## src/rtl/cg_iteration_sequencer_if.sv

```systemverilog
// Handshake bundle between the CG datapath and its iteration sequencer.
// master = datapath/driver side, slave = sequencer side.
interface cg_iteration_sequencer_if #(
    parameter int element_width = 32
);
    logic                     go;
    logic                     rsnew_valid;
    logic [element_width-1:0] rsnew;
    logic                     mul_add3_finish;
    logic                     reset_vXv1;
    logic                     reset_mXv1;
    logic                     busy;
    logic                     finish_all;
    logic                     converged;
    logic                     limit_hit;
    logic                     nan_err;
    logic [31:0]              iteration_count;
    logic [element_width-1:0] rsnew_last;

    modport master (
        output go, rsnew_valid, rsnew, mul_add3_finish,
        input  reset_vXv1, reset_mXv1, busy, finish_all,
        input  converged, limit_hit, nan_err,
        input  iteration_count, rsnew_last
    );

    modport slave (
        input  go, rsnew_valid, rsnew, mul_add3_finish,
        output reset_vXv1, reset_mXv1, busy, finish_all,
        output converged, limit_hit, nan_err,
        output iteration_count, rsnew_last
    );
endinterface

```

## src/rtl/cg_iteration_sequencer.sv

```systemverilog
// Conjugate-gradient iteration controller: releases datapath resets, checks r.r.
// Optional iteration limit compiled in with CG_ITER_LIMIT_EN.
module cg_iteration_sequencer #(
    parameter int          element_width  = 32,
    parameter logic [31:0] tolerance      = 32'h283424DC,
    parameter int          max_iterations = 1000,
    parameter int          restart_gap    = 2
) (
    input  logic                  clk,
    input  logic                  reset,
    cg_iteration_sequencer_if.slave bus
);

    typedef enum logic [2:0] {
        S_IDLE,
        S_RUN,
        S_CHECK,
        S_GAP,
        S_DONE
    } state_t;

    state_t                   state_q, state_d;
    logic                     rst_dp_q, rst_dp_d;
    logic                     busy_q, busy_d;
    logic                     finish_q, finish_d;
    logic                     conv_q, conv_d;
    logic                     limit_q, limit_d;
    logic                     nan_q, nan_d;
    logic                     got_r_q, got_r_d;
    logic                     got_p_q, got_p_d;
    logic [31:0]              iter_q, iter_d;
    logic [15:0]              gap_q, gap_d;
    logic [element_width-1:0] last_q, last_d;

    logic [31:0] count_inc;
    logic [30:0] mag;
    logic        non_finite;
    logic        within_tol;
    logic        lim_reached;
    logic        r_done;
    logic        p_done;

    assign count_inc  = iter_q + 32'd1;
    assign mag        = last_q[30:0];
    assign non_finite = (last_q[30:23] == 8'hFF);
    assign within_tol = (mag <= tolerance[30:0]);
    assign r_done     = got_r_q | bus.rsnew_valid;
    assign p_done     = got_p_q | bus.mul_add3_finish;

`ifdef CG_ITER_LIMIT_EN
    assign lim_reached = (count_inc == 32'(max_iterations));
`else
    localparam int unused_max_iterations = max_iterations;
    assign lim_reached = 1'b0;
`endif

    always_comb begin
        state_d  = state_q;
        rst_dp_d = rst_dp_q;
        busy_d   = busy_q;
        finish_d = finish_q;
        conv_d   = conv_q;
        limit_d  = limit_q;
        nan_d    = nan_q;
        got_r_d  = got_r_q;
        got_p_d  = got_p_q;
        iter_d   = iter_q;
        gap_d    = gap_q;
        last_d   = last_q;

        unique case (state_q)
            S_IDLE, S_DONE: begin
                if (bus.go) begin
                    state_d  = S_RUN;
                    rst_dp_d = 1'b0;
                    busy_d   = 1'b1;
                    finish_d = 1'b0;
                    conv_d   = 1'b0;
                    limit_d  = 1'b0;
                    nan_d    = 1'b0;
                    got_r_d  = 1'b0;
                    got_p_d  = 1'b0;
                    iter_d   = '0;
                end
            end
            S_RUN: begin
                // only the first residual of an iteration is kept
                if (bus.rsnew_valid && !got_r_q) begin
                    last_d  = bus.rsnew;
                    got_r_d = 1'b1;
                end
                if (bus.mul_add3_finish) begin
                    got_p_d = 1'b1;
                end
                if (r_done && p_done) begin
                    state_d = S_CHECK;
                end
            end
            S_CHECK: begin
                iter_d = count_inc;
                if (non_finite || within_tol || lim_reached) begin
                    state_d  = S_DONE;
                    rst_dp_d = 1'b1;
                    busy_d   = 1'b0;
                    finish_d = 1'b1;
                    if (non_finite) begin
                        nan_d = 1'b1;
                    end else if (within_tol) begin
                        conv_d = 1'b1;
                    end else begin
                        limit_d = 1'b1;
                    end
                end else begin
                    state_d  = S_GAP;
                    rst_dp_d = 1'b1;
                    gap_d    = 16'(restart_gap - 1);
                end
            end
            S_GAP: begin
                if (gap_q == '0) begin
                    state_d  = S_RUN;
                    rst_dp_d = 1'b0;
                    got_r_d  = 1'b0;
                    got_p_d  = 1'b0;
                end else begin
                    gap_d = gap_q - 16'd1;
                end
            end
            default: begin
                state_d = S_IDLE;
            end
        endcase
    end

    always_ff @(posedge clk) begin
        if (reset) begin
            state_q  <= S_IDLE;
            rst_dp_q <= 1'b1;
            busy_q   <= 1'b0;
            finish_q <= 1'b0;
            conv_q   <= 1'b0;
            limit_q  <= 1'b0;
            nan_q    <= 1'b0;
            got_r_q  <= 1'b0;
            got_p_q  <= 1'b0;
            iter_q   <= '0;
            gap_q    <= '0;
            last_q   <= '0;
        end else begin
            state_q  <= state_d;
            rst_dp_q <= rst_dp_d;
            busy_q   <= busy_d;
            finish_q <= finish_d;
            conv_q   <= conv_d;
            limit_q  <= limit_d;
            nan_q    <= nan_d;
            got_r_q  <= got_r_d;
            got_p_q  <= got_p_d;
            iter_q   <= iter_d;
            gap_q    <= gap_d;
            last_q   <= last_d;
        end
    end

    assign bus.reset_vXv1      = rst_dp_q;
    assign bus.reset_mXv1      = rst_dp_q;
    assign bus.busy            = busy_q;
    assign bus.finish_all      = finish_q;
    assign bus.converged       = conv_q;
    assign bus.limit_hit       = limit_q;
    assign bus.nan_err         = nan_q;
    assign bus.iteration_count = iter_q;
    assign bus.rsnew_last      = last_q;

endmodule

```

## src/flat_wrapper.sv

```systemverilog
// flat-port wrapper written by rule: the top's interface ports become plain ports
module cg_iteration_sequencer_flat 
#(
    parameter int          element_width  = 32,
    parameter logic [31:0] tolerance      = 32'h283424DC,
    parameter int          max_iterations = 1000,
    parameter int          restart_gap    = 2
)
  (clk, reset, bus_go, bus_rsnew_valid, bus_rsnew, bus_mul_add3_finish, bus_reset_vXv1, bus_reset_mXv1, bus_busy, bus_finish_all, bus_converged, bus_limit_hit, bus_nan_err, bus_iteration_count, bus_rsnew_last);
  cg_iteration_sequencer_if #(.element_width(element_width)) bus_i ();
  input  logic clk;
  input  logic reset;
  input wire logic [$bits(bus_i.go)-1:0] bus_go;
  input wire logic [$bits(bus_i.rsnew_valid)-1:0] bus_rsnew_valid;
  input wire logic [$bits(bus_i.rsnew)-1:0] bus_rsnew;
  input wire logic [$bits(bus_i.mul_add3_finish)-1:0] bus_mul_add3_finish;
  output wire logic [$bits(bus_i.reset_vXv1)-1:0] bus_reset_vXv1;
  output wire logic [$bits(bus_i.reset_mXv1)-1:0] bus_reset_mXv1;
  output wire logic [$bits(bus_i.busy)-1:0] bus_busy;
  output wire logic [$bits(bus_i.finish_all)-1:0] bus_finish_all;
  output wire logic [$bits(bus_i.converged)-1:0] bus_converged;
  output wire logic [$bits(bus_i.limit_hit)-1:0] bus_limit_hit;
  output wire logic [$bits(bus_i.nan_err)-1:0] bus_nan_err;
  output wire logic [$bits(bus_i.iteration_count)-1:0] bus_iteration_count;
  output wire logic [$bits(bus_i.rsnew_last)-1:0] bus_rsnew_last;
  assign bus_i.go = bus_go;
  assign bus_i.rsnew_valid = bus_rsnew_valid;
  assign bus_i.rsnew = bus_rsnew;
  assign bus_i.mul_add3_finish = bus_mul_add3_finish;
  assign bus_reset_vXv1 = bus_i.reset_vXv1;
  assign bus_reset_mXv1 = bus_i.reset_mXv1;
  assign bus_busy = bus_i.busy;
  assign bus_finish_all = bus_i.finish_all;
  assign bus_converged = bus_i.converged;
  assign bus_limit_hit = bus_i.limit_hit;
  assign bus_nan_err = bus_i.nan_err;
  assign bus_iteration_count = bus_i.iteration_count;
  assign bus_rsnew_last = bus_i.rsnew_last;
  cg_iteration_sequencer #(.element_width(element_width), .tolerance(tolerance), .max_iterations(max_iterations), .restart_gap(restart_gap)) u_core (.clk(clk), .reset(reset), .bus(bus_i));
endmodule
```

## config.mk

```make
export PLATFORM = ihp-sg13g2
export DESIGN_NAME = cg_iteration_sequencer_flat
export DESIGN_NICKNAME = d
export VERILOG_FILES = /design/src/rtl/cg_iteration_sequencer_if.sv /design/src/rtl/cg_iteration_sequencer.sv /design/src/flat_wrapper.sv
export SDC_FILE = /design/constraint.sdc
export NUM_CORES = 1
export LEC_CHECK = 0
export ABC_AREA = 1
export BUFFER_PORTS_ARGS = -buffer_cell sg13g2_buf_2
export CORE_MARGIN = 17
export CORE_UTILIZATION = 45
export DETAILED_ROUTE_END_ITERATION = 8
export PLACE_DENSITY = 0.69
export REMOVE_ABC_BUFFERS = 1
export SETUP_SLACK_MARGIN = 0.15
export SYNTH_ARGS = -nofsm -noshare
export SYNTH_HDL_FRONTEND = slang
export SYNTH_SLANG_ARGS = --single-unit
```

## constraint.sdc

```tcl
create_clock -name clk -period 5.75 [get_ports clk]
set_clock_uncertainty 0.2 [all_clocks]
set_input_delay 0 -clock clk [delete_from_list [all_inputs] [get_ports clk]]
set_output_delay 0 -clock clk [all_outputs]
set_load 0.005 [all_outputs]
```

======== Word-level counts from Yosys, hierarchy flattened ========
Cells that the tools add are included.
word-level totals
  flip-flop bits (word level) ............. 91
  word-level logic and storage cells ...... 89
  output and inout bits ................... 71
operators by class
  reduce and logical (&&, ||, !) cells .... 22
  magnitude comparators ................... 1
  eq/ne operators ......................... 17
  bitwise operators ....................... 2
  muxes and demuxes ....................... 33
  add/subtract/negate cells ............... 2
operators by type and width
  kind                                                    number
  case mux 32 bit (2 select lines)                        1
  adder 32 x 1 -> 32 bit (second input constant)          1
  two-way mux 16 bit                                      2
  two-way mux 32 bit                                      1
  case mux 16 bit (2 select lines)                        1
  <= comparator 31 x 30 -> 1 bit (second input constant)  1
  zero test 16 bit                                        1
  subtractor 16 x 1 -> 16 bit (second input constant)     1
  two-way mux 1 bit                                       15
  two-way mux 3 bit                                       4
  inequality test 2 x 1 -> 1 bit (second input constant)  6
  inequality test 2 bit (second input constant)           6
  case mux 3 bit (4 select lines)                         1
  AND reduction 3 bit                                     4
  AND reduction 4 bit                                     3
  case mux 1 bit (2 select lines)                         5
  AND reduction 5 bit                                     2
  case mux 1 bit (3 select lines)                         3
  == test 8 bit (second input constant)                   1
  == test 3 x 2 -> 1 bit (second input constant)          2
  nonzero test 3 bit                                      2
  AND reduction 2 bit                                     2
  nonzero test 2 bit                                      2
  == test 3 x 1 -> 1 bit (second input constant)          1
  other kinds (7)                                         9

======== Logic depth before layout (Yosys ltp) ========
Gate-level depths: netlist of the first run.
  word-level depth ........................ 5
  mapped depth ............................ 23
  gate-level depth less buffers ........... 23

======== Least setup slack after synthesis of the first run ========
OpenSTA, ideal clock, no wires.
  path type ............................... register to register
  start point ............................. reg u_core.iter_q[0], in the netlist u_core.bus.iteration_count[0]
  end point ............................... reg u_core.iter_q[29], in the netlist u_core.bus.iteration_count[29]
  data required time ...................... 5.424 ns
  cell stages (with the launch flop) ...... 16
  buffers on the path ..................... 0
  arrival ................................. 2.237 ns
  setup slack ............................. 3.187 ns
  cell sequence ........................... dfrbpq_1 -> nand3_1 -> nor3_2 -> nand4_1 -> nor3_2 -> nand4_1 -> nor3_2 -> nand4_1 -> nor3_2 -> nand4_1 -> inv_2 -> nand3_1 -> nor2b_1 -> nor2_1 -> nand2_1 -> a21oi_2
on the way
  longest elaborated chain between the ends .. 2
RTL lines
  item                              line                           RTL
  start, declared                   cg_iteration_sequencer.sv:31   logic [31:0] iter_q, iter_d;
  start signal, assigned            cg_iteration_sequencer.sv:159  iter_q <= iter_d;
  adder 32 x 1 -> 32 bit            cg_iteration_sequencer.sv:43   assign count_inc = iter_q + 32'd1;
  case mux 32 bit (2 select lines)  cg_iteration_sequencer.sv:71   unique case (state_q)
Every way passes these cells.
A chain may end at the register's enable or synchronous reset.

======== Worst setup path after layout of the first run ========
  start point ............................. reg u_core.gap_q[0]
  end point ............................... reg u_core.got_r_q
on the way
  longest elaborated chain between the ends .. 3
RTL lines
  item                                      line                           RTL
  start, declared                           cg_iteration_sequencer.sv:32   logic [15:0] gap_q, gap_d;
  start signal, assigned                    cg_iteration_sequencer.sv:160  gap_q <= gap_d;
  zero test 16 bit                          cg_iteration_sequencer.sv:120  if (gap_q == '0) begin
  inequality test 2 x 1 -> 1 bit (no line)  -
  AND reduction 4 bit (no line)             -
  end signal, assigned                      cg_iteration_sequencer.sv:157  got_r_q <= got_r_d;
  end, declared                             cg_iteration_sequencer.sv:29   logic got_r_q, got_r_d;
Every way passes these cells.

==> results of run 1 <==
registers in the layout, indices dropped and copies added (netlist names):
| register | cells |
|---|---|
| u_core.bus.rsnew_last | 32 |
| u_core.bus.finish_all | 1 |
| u_core.got_p_q | 1 |
| u_core.bus.nan_err | 1 |
| u_core.bus.limit_hit | 1 |
| u_core.bus.iteration_count | 32 |
| u_core.bus.converged | 1 |
| u_core.got_r_q | 1 |
| u_core.gap_q | 16 |
| u_core.state_q | 3 |
| u_core.bus.reset_mXv1 | 1 |
| u_core.bus.busy | 1 |
Yosys cell counts, drive strengths merged:
cell / count / share of area (%)
nor2: 31 / 2.7
a22oi: 3 / 0.39
tiehi: 1 / 0.087
dfrbpq: 91 / 53
nor3: 15 / 2.2
nand3: 27 / 2.9
and2: 4 / 0.43
nor4: 6 / 0.78
buf: 28 / 2.5
nand2b: 20 / 2.2
a21oi: 85 / 9.4
nand4: 7 / 0.91
and3: 2 / 0.30
nand3b: 1 / 0.15
a21o: 3 / 0.46
inv: 79 / 5.2
nor2b: 2 / 0.22
a221oi: 9 / 1.6
nand2: 89 / 7.7
o21ai: 59 / 6.4
layout by cell type, fill, tap and decap left out, drive strengths merged:
| cell | count |
|---|---|
| buf | 158 |
| a21o | 3 |
| nand2b | 20 |
| a21oi | 85 |
| nand4 | 7 |
| and3 | 2 |
| nor4 | 6 |
| nor3 | 15 |
| a22oi | 3 |
| a221oi | 9 |
| nand3b | 1 |
| dfrbpq | 91 |
| nand2 | 89 |
| nor2b | 2 |
| nand3 | 27 |
| and2 | 4 |
| nor2 | 31 |
| inv | 84 |
| o21ai | 59 |
| dlygate4sd3 | 44 |
| tiehi | 91 |
per-layer routing:
layer	GRT usage, %	share of wire [%]	vias to the layer above
Metal1	-	-	2377
Metal2	23.1	59	1998
Metal3	11.7	39	100
Metal4	0	2.5	2
Metal5	0	0.023	-
path summary, 6_finish.rpt:
kind | from | endpoint | slack [ns]
hold / removal | reset | u_core.bus.iteration_count[14] | 0.02
hold reg to reg | u_core.bus.limit_hit | u_core.bus.limit_hit | 0.08
setup reg to reg | u_core.gap_q[0] | u_core.got_r_q | 2.14
setup / recovery | u_core.gap_q[0] | u_core.got_r_q | 2.14
cell families (layout without fill, tap and decap cells):
group,count (synthesis),in the layout,synth area share (%)
AO/OA/AOI/OAI,159,159,18.2
buffers and inverters,107,286,7.74
flip-flops,91,91,53.4
other,1,91,0.0869
AND/OR/NAND/NOR,204,204,20.6
power groups by stage:
| stage | logic (uW) | registers (uW) | clock network [uW] |
|---|---|---|---|
| 5_1_grt | 156 | 908 | 402 |
| 2_1_floorplan | 58.7 | 912 | 0 |
| 6_report | 139 | 906 | 369 |
| 3_5_place_dp | 115 | 915 | 0 |
| 4_1_cts | 137 | 906 | 380 |
| 3_3_place_gp | 112 | 914 | 0 |
worst register-to-register path: cells and delay by family (launching register included):
family	cells	stage delay, ns
simple gates	13	1.50
compound gates	4	0.47
flops	1	0.20
buf+inv	8	1.12
cell type report:
class                      instances  area (sq um)  share of cell area, %
inverter                          79           434                   3.89
clock inverter                     5          27.2                  0.244
timing repair buffer             185          1940                   17.4
sequential                        91          4460                   40.0
clock buffer                      17           392                   3.52
tie                               91           660                   5.93
multi-input combinational        363          3240                   29.0
through the flow:
stage / utilization (%) / cells / power, uW / instance area, sq um
after floorplan: - / 624 / 971 / 8790
after global placement: 55.7 / 765 / 1030 / 10000
after detailed placement: 55.7 / 765 / 1030 / 10000
after CTS: 62.0 / 831 / 1420 / 11100
after global routing: 62.0 / 831 / 1470 / 11100
final: 62.0 / 831 / 1410 / 11100
==> flow_summary.json, run 1 <==
{
  "outcome": "finished with violations",
  "violations": "max-fanout violations",
  "dr_total_vias": 4477,
  "initial_core_util_pct": 46.5,
  "grt_max_degree": 17,
  "grt_pass1_vias": 4429,
  "power.leakage_uw": 0.476,
  "antenna_found_initial": 0,
  "fin_setup_tns_ns": 0,
  "setup_violations": 0,
  "required_ns": 5.76,
  "relSlewSlack_pct": 86.4,
  "crit_family": "simple AND/OR/NAND/NOR gates",
  "rsz0062_at_grt": "false",
  "crit_path_start_kind": "register",
  "area_delta_synth_final_pct": 33.5,
  "fin_nets": 865,
  "clk_pin_slew_ns": 0.03,
  "yosys_warnings": 1,
  "grt_pass1_wl_um": 28200,
  "fp-row-count": 35,
  "globalRouteTotalUtil_pct": 8.38,
  "clk_path_buf_depth": 2,
  "cts_root_buffer": "buf_4",
  "gp_congestion": 0.514,
  "fmax_mhz": 277,
  "core_sq_mm": 0.0180,
  "diodes": 0,
  "nFillCells": 989,
  "nWellTaps": 0,
  "grt-ovfl-total": 0,
  "crit_type": "reg -> reg",
  "htreeDepth": 4,
  "cp_slowest_stage_delay_ns": 0.38,
  "crit_path_frequent_cell": "nor2_1",
  "drive_above_1_share_pct": 16.2,
  "drtIter0Drc": 286,
  "synth_area_sq_mm": 0.00835,
  "fp.dieArea_sq_mm": 0.0290,
  "switchingPower_uw": 247,
  "ioPinCount": 108,
  "combPwrFrac_pct": 9.9,
  "dr.pass1.iters": 4,
  "wl_metal3_um": 6820,
  "wl_metal4_um": 431,
  "synth_seq_area_share_pct": 53.4,
  "die_h_um": 170,
  "ant_nets": 0,
  "worstPathArrival_ns": 3.62,
  "cp_slowest_cell": "dlygate4sd3_1",
  "cts_sinks": 91,
  "swShare_pct": 17.5,
  "synthCells": 562,
  "holdPathStages": 3,
  "maxCapViolCount": 0,
  "drc": 0,
  "clk_latency_ns": 0.33,
  "cts_hold_buffers": 44,
  "hold_viol": 0,
  "crit_buf_inv": 8,
  "drv_fanout": 1,
  "seqPwrFrac_pct": 64.0,
  "viasPerCell": 5.39,
  "dpl.hpwl_um": 13400,
  "ys_ff_latch": 91,
  "tightest_slew_ns": 0.341,
  "place_ws_ns": 2.58,
  "reg2reg_depth": 25,
  "die_w_um": 170,
  "peakVddDrop_v": 0.00177,
  "io_buffers": 107,
  "min_path_type": "in -> reg",
  "ys_types": 25,
  "drv_slew": 0,
  "crit_fanout": 4,
  "p_per_area_mw_per_mm2": 127,
  "metal2_length_um": 10300,
  "post-route-period-util_pct": 62.7,
  "cts_tree": "built",
  "postCtsSetupRepairBufs": 0,
  "p_clk_share_pct": 26.1,
  "avgRoutedWirePerCell_um": 21.1,
  "cts_buffers": 17,
  "postSynthAreaPerCell_sq_um": 14.9,
  "cts_resized": 0,
  "p_int_uw": 1170,
  "whs_ns": 0.0190,
  "end_kind": "register",
  "setup_slack_ns": 2.14,
  "wirelength_um": 17600,
  "cp.depth": 25,
  "min_period_ns": 3.61
}
(Power assumes the default switching activity.)
==> run 2, diff against run 1 <==
Settings changed: PLACE_DENSITY 0.69 to 0.72.
Clock period 5.75 ns to 3.1 ns, I/O delays scaled along.
==> flow_summary.json, run 2 (synthesis results as in run 1) <==
{
  "fin_setup_tns_ns": 0,
  "final_util_pct": 63.1,
  "nFillCells": 943,
  "end_kind": "register",
  "cts_sinks": 91,
  "drive_above_1_share_pct": 17.4,
  "ioPinCount": 108,
  "antenna_found_initial": 0,
  "avgRoutedWirePerCell_um": 20.9,
  "setup_slack_ns": 0.400,
  "grt_pass1_wl_um": 27500,
  "wirelength_um": 17700,
  "fin_nets": 883,
  "area_delta_synth_final_pct": 35.9,
  "final_cell_mix": "113 x buf_2, 91 x dfrbpq_1, 91 x tiehi",
  "ant_nets": 0,
  "core_sq_mm": 0.0180,
  "place_ws_ns": 0.0511,
  "wl_metal3_um": 6720,
  "dpl.hpwl_um": 13400,
  "dr.pass1.iters": 4,
  "rsz0062_at_grt": "false",
  "crit_family": "simple AND/OR/NAND/NOR gates",
  "tightest_slew_ns": 0.325,
  "layout_commonest_cell": "buf_2",
  "worstPathArrival_ns": 2.71,
  "die_w_um": 170,
  "r2r-start": "u_core.bus.iteration_count[1]",
  "grt_pass1_vias": 4304,
  "peakVddDrop_v": 0.00457,
  "hp-start": "bus_rsnew[14]",
  "outcome": "finished with violations",
  "crit_type": "reg -> reg",
  "post-route-period-util_pct": 87.1,
  "grt-ovfl-total": 0,
  "placed_area_sq_mm": 0.0100,
  "cp_slowest_cell": "dfrbpq_1",
  "wl_metal4_um": 712,
  "hold_viol": 0,
  "drv_slew": 0,
  "maxCapViolCount": 0,
  "dp_cells": 766,
  "io_buffers": 107,
  "cp_slowest_stage_delay_ns": 0.22,
  "drv_fanout": 1,
  "nWellTaps": 0,
  "grt_max_degree": 17,
  "clk_latency_ns": 0.33,
  "fin_area_sq_mm": 0.0113,
  "stdcell_count": 849,
  "metal2_length_um": 10300,
  "p_per_area_mw_per_mm2": 231,
  "drtIter0Drc": 140,
  "crit_fanout": 5,
  "fmax_mhz": 370,
  "cts_root_buffer": "buf_4",
  "crit_buf_inv": 3,
  "cts_tree": "built",
  "diodes": 0,
  "drc": 0,
  "viasPerCell": 5.25,
  "startpoint": "u_core.bus.iteration_count[1]",
  "min_period_ns": 2.70,
  "relSlewSlack_pct": 87.0,
  "clk_pin_slew_ns": 0.04,
  "htreeDepth": 4,
  "setup_violations": 0,
  "fp-row-count": 35,
  "violations": "max-fanout violations",
  "crit_path_start_kind": "register",
  "globalRouteTotalUtil_pct": 8.23,
  "min_path_type": "in -> reg",
  "cts_buffers": 17,
  "initial_core_util_pct": 46.5,
  "crit_chain": "nand3_1 -> nor3_2 -> nand4_1 -> nor3_2 -> nand4_1 -> buf_2 -> nor3_2 -> nand4_1 -> nor3_2 -> nand4_1 -> buf_2 -> inv_2 -> nand3_1 -> nor2b_1 -> o21ai_1 -> a21oi_2",
  "die_h_um": 170,
  "gp_congestion": 0.518,
  "fp.dieArea_sq_mm": 0.0290,
  "clk_path_buf_depth": 2,
  "power.leakage_uw": 0.477,
  "required_ns": 3.11,
  "dr_total_vias": 4454
}
-- run 2: cell count changes in the layout (fill, tap and decap cells not counted), sizes merged --
cell / change
buf: +15
dlygate4sd3: +3
-- run 2: worst paths after layout --
kind,to,slack (ns),depth (start not counted)
worst max-delay path,u_core.bus.iteration_count[30],0.40,16
worst min-delay path,u_core.bus.rsnew_last[14],0.04,4
worst max register to register,u_core.bus.iteration_count[30],0.40,16
worst min register to register,u_core.bus.limit_hit,0.08,1
-- run 2: metrics by stage --
step                      hold slack (ns)  total power, uW
after CTS                          0.0243             2640
after global placement            -0.0143             1900
after detailed placement          -0.0166             1910
after global routing               0.0254             2720
final                              0.0423             2620
after floorplan                    -0.150             1800
-- run 2: layout make-up --
type	count	area, sq um	share of cell area (%)
Clock buffer	17	392	3.45
Clock inverter	5	27.2	0.240
Inverter	79	434	3.82
Multi-Input combinational cell	363	3260	28.7
Sequential cell	91	4460	39.3
Tie cell	91	660	5.82
Timing Repair Buffer	203	2110	18.6
-- run 2: what timing repair did --
item                                   4_1_cts  5_1_grt
endpoints found under the hold margin       72        0
setup buffers                                3       11
gates resized for setup                      0       11
pin swaps                                    4        6
setup endpoints to repair                    5       31
hold buffers                                47        0
-- run 2: worst reg2reg max path, stage by stage, from the launching register on --
cell,delay [ns]
dfrbpq_1,0.22
nand3_1,0.16
nor3_2,0.17
nand4_1,0.19
nor3_2,0.17
nand4_1,0.16
buf_2,0.13
nor3_2,0.13
nand4_1,0.18
nor3_2,0.15
nand4_1,0.13
buf_2,0.11
inv_2,0.05
nand3_1,0.15
nor2b_1,0.12
o21ai_1,0.09
a21oi_2,0.06
-- run 2: power by group --
part / switching [uW] / internal [uW] / total, uW
clock network: 290 / 394 / 684
registers: 24.8 / 1660 / 1680
logic: 144 / 116 / 260
-- run 2: layer usage --
layer	track usage, %	vias to the layer above	part of all wire [%]
Metal1	-	2421	-
Metal2	22.9	1915	58
Metal3	11.2	116	38
Metal4	0.157	2	4.0
Metal5	0	-	0.028
==> run 3, diff against run 2 <==
Settings changed: HOLD_SLACK_MARGIN set to 0.05, PLACE_DENSITY 0.72 to 0.82.
==> flow_summary.json, run 3 (synthesis results as in run 1) <==
{
  "gp_congestion": 0.499,
  "regArea_sq_mm": 0.00446,
  "grt_pass1_vias": 4941,
  "dr_total_vias": 5150,
  "reg2reg_to": "u_core.bus.iteration_count[27]",
  "fp.dieArea_sq_mm": 0.0290,
  "p_per_area_mw_per_mm2": 225,
  "required_ns": 3.11,
  "avgRoutedWirePerCell_um": 24.6,
  "area_delta_synth_final_pct": 42.6,
  "die_w_um": 170,
  "final_cell_mix": "111 x buf_2, 91 x dfrbpq_1, 91 x tiehi",
  "worstPathArrival_ns": 2.83,
  "holdPathStages": 4,
  "io_buffers": 107,
  "cts_tree": "built",
  "place_ws_ns": 0.0671,
  "clk_path_buf_depth": 2,
  "layout_commonest_cell": "buf_2",
  "peakVddDrop_v": 0.00459,
  "rsz0062_at_grt": "false",
  "cts_buffers": 17,
  "fin_nets": 923,
  "cp_slowest_cell": "nand4_1",
  "antenna_found_initial": 0,
  "hold_end": "u_core.state_q[0]",
  "drc": 0,
  "drive_above_1_share_pct": 16.5,
  "relSlewSlack_pct": 84.7,
  "viasPerCell": 5.79,
  "clk_latency_ns": 0.34,
  "core_sq_mm": 0.0180,
  "fin_setup_tns_ns": 0,
  "htreeDepth": 4,
  "nFillCells": 834,
  "setup_violations": 0,
  "ant_nets": 0,
  "initial_core_util_pct": 46.5,
  "grt-ovfl-total": 0,
  "hold_viol": 0,
  "post-route-period-util_pct": 91.2,
  "hp-start": "bus_go",
  "min_path_type": "in -> reg",
  "globalRouteTotalUtil_pct": 10.1,
  "crit_type": "reg -> reg",
  "outcome": "finished with violations",
  "violations": "max-fanout violations",
  "min_period_ns": 2.83,
  "end_kind": "register",
  "cts_sinks": 91,
  "wirelength_um": 21900,
  "drv_slew": 0,
  "crit_chain": "nand3_1 -> buf_4 -> nor3_2 -> nand4_1 -> nor3_2 -> nand4_1 -> buf_2 -> nor3_2 -> nand4_1 -> nor3_2 -> nand4_1 -> buf_2 -> inv_2 -> nand3_1 -> buf_1 -> nand2b_1 -> nand3_1 -> a21oi_1",
  "fp-row-count": 35,
  "crit_path_start_kind": "register",
  "r2r_slack_ns": 0.27,
  "diodes": 0,
  "fmax_mhz": 354,
  "maxCapViolCount": 0,
  "power.leakage_uw": 0.468,
  "setup_slack_ns": 0.274,
  "drtIter0Drc": 413,
  "grt_pass1_wl_um": 33200,
  "crit_fanout": 6,
  "drv_fanout": 1,
  "reg2reg_depth": 18,
  "dr.pass1.iters": 4,
  "cp_slowest_stage_delay_ns": 0.25,
  "nWellTaps": 0,
  "multi_input_area_sq_mm": 0.00326,
  "ioPinCount": 108,
  "cts_root_buffer": "buf_4",
  "die_h_um": 170,
  "dpl.hpwl_um": 13700,
  "r2r-start": "u_core.bus.iteration_count[0]",
  "grt_max_degree": 17,
  "tightest_slew_ns": 0.385,
  "clk_pin_slew_ns": 0.04
}
-- run 3: how the worst max path moves through the flow --
| stage | from | endpoint | slack (ns) |
|---|---|---|---|
| floorplan | u_core.gap_q[0] | u_core.gap_q[1] | 0.47 |
| global placement | u_core.bus.iteration_count[0] | u_core.bus.iteration_count[29] | 0.28 |
| detailed placement | u_core.bus.iteration_count[0] | u_core.bus.iteration_count[29] | 0.07 |
| CTS | u_core.gap_q[0] | u_core.gap_q[2] | 0.18 |
| global route | u_core.bus.iteration_count[0] | u_core.bus.iteration_count[29] | 0.1 |
| finish | u_core.bus.iteration_count[0] | u_core.bus.iteration_count[27] | 0.27 |
-- run 3: layer usage --
metal | vias up | routed length [um] | track usage, %
Metal1 | 2495 | - | -
Metal2 | 2305 | 11600 | 27.5
Metal3 | 336 | 7560 | 12.6
Metal4 | 14 | 2680 | 2.27
Metal5 | - | 36 | 0
-- run 3: report_power, final --
group | internal [uW] | switching, uW
registers | 1660 | 27.5
logic | 139 | 162
clock network | 394 | 303
total | 2190 | 493
-- run 3: area by class of cell --
class | count | area share [%]
flip-flops and latches | 91 | 37.4
clock inverters | 5 | 0.229
tie cells | 91 | 5.55
clock buffers | 17 | 3.29
multi-input cells | 363 | 27.4
inverters | 79 | 3.64
repair buffers | 243 | 22.4
-- run 3: stage by stage --
| stage | instances | utilization, % | hold WS (ns) | power [uW] | cell area, sq um |
|---|---|---|---|---|---|
| 2_1_floorplan | 624 | - | -0.150 | 1800 | 8790 |
| 3_5_place_dp | 768 | 55.8 | 0.0123 | 1910 | 10000 |
| 5_1_grt | 889 | 66.2 | 0.0595 | 2770 | 11900 |
| 3_3_place_gp | 768 | 55.8 | 0.00574 | 1900 | 10000 |
| 6_report | 889 | 66.2 | 0.0619 | 2680 | 11900 |
| 4_1_cts | 870 | 65.3 | 0.0537 | 2660 | 11700 |
-- run 3: worst max-delay path: cells and delay by family (launching register included) --
kind | cells | cell delay, ns
AND/OR/NAND/NOR | 12 | 1.70
buffers and inverters | 5 | 0.49
flip-flops | 1 | 0.24
AO/OA/AOI/OAI | 1 | 0.08
-- run 3: repair_timing --
item / in CTS / in global routing
setup buffers: 3 / 19
hold buffers: 77 / 0
endpoints found under the hold margin: 66 / 0
setup endpoints to repair: 5 / 32
pin swaps: 2 / 11
resized for setup: 0 / 9
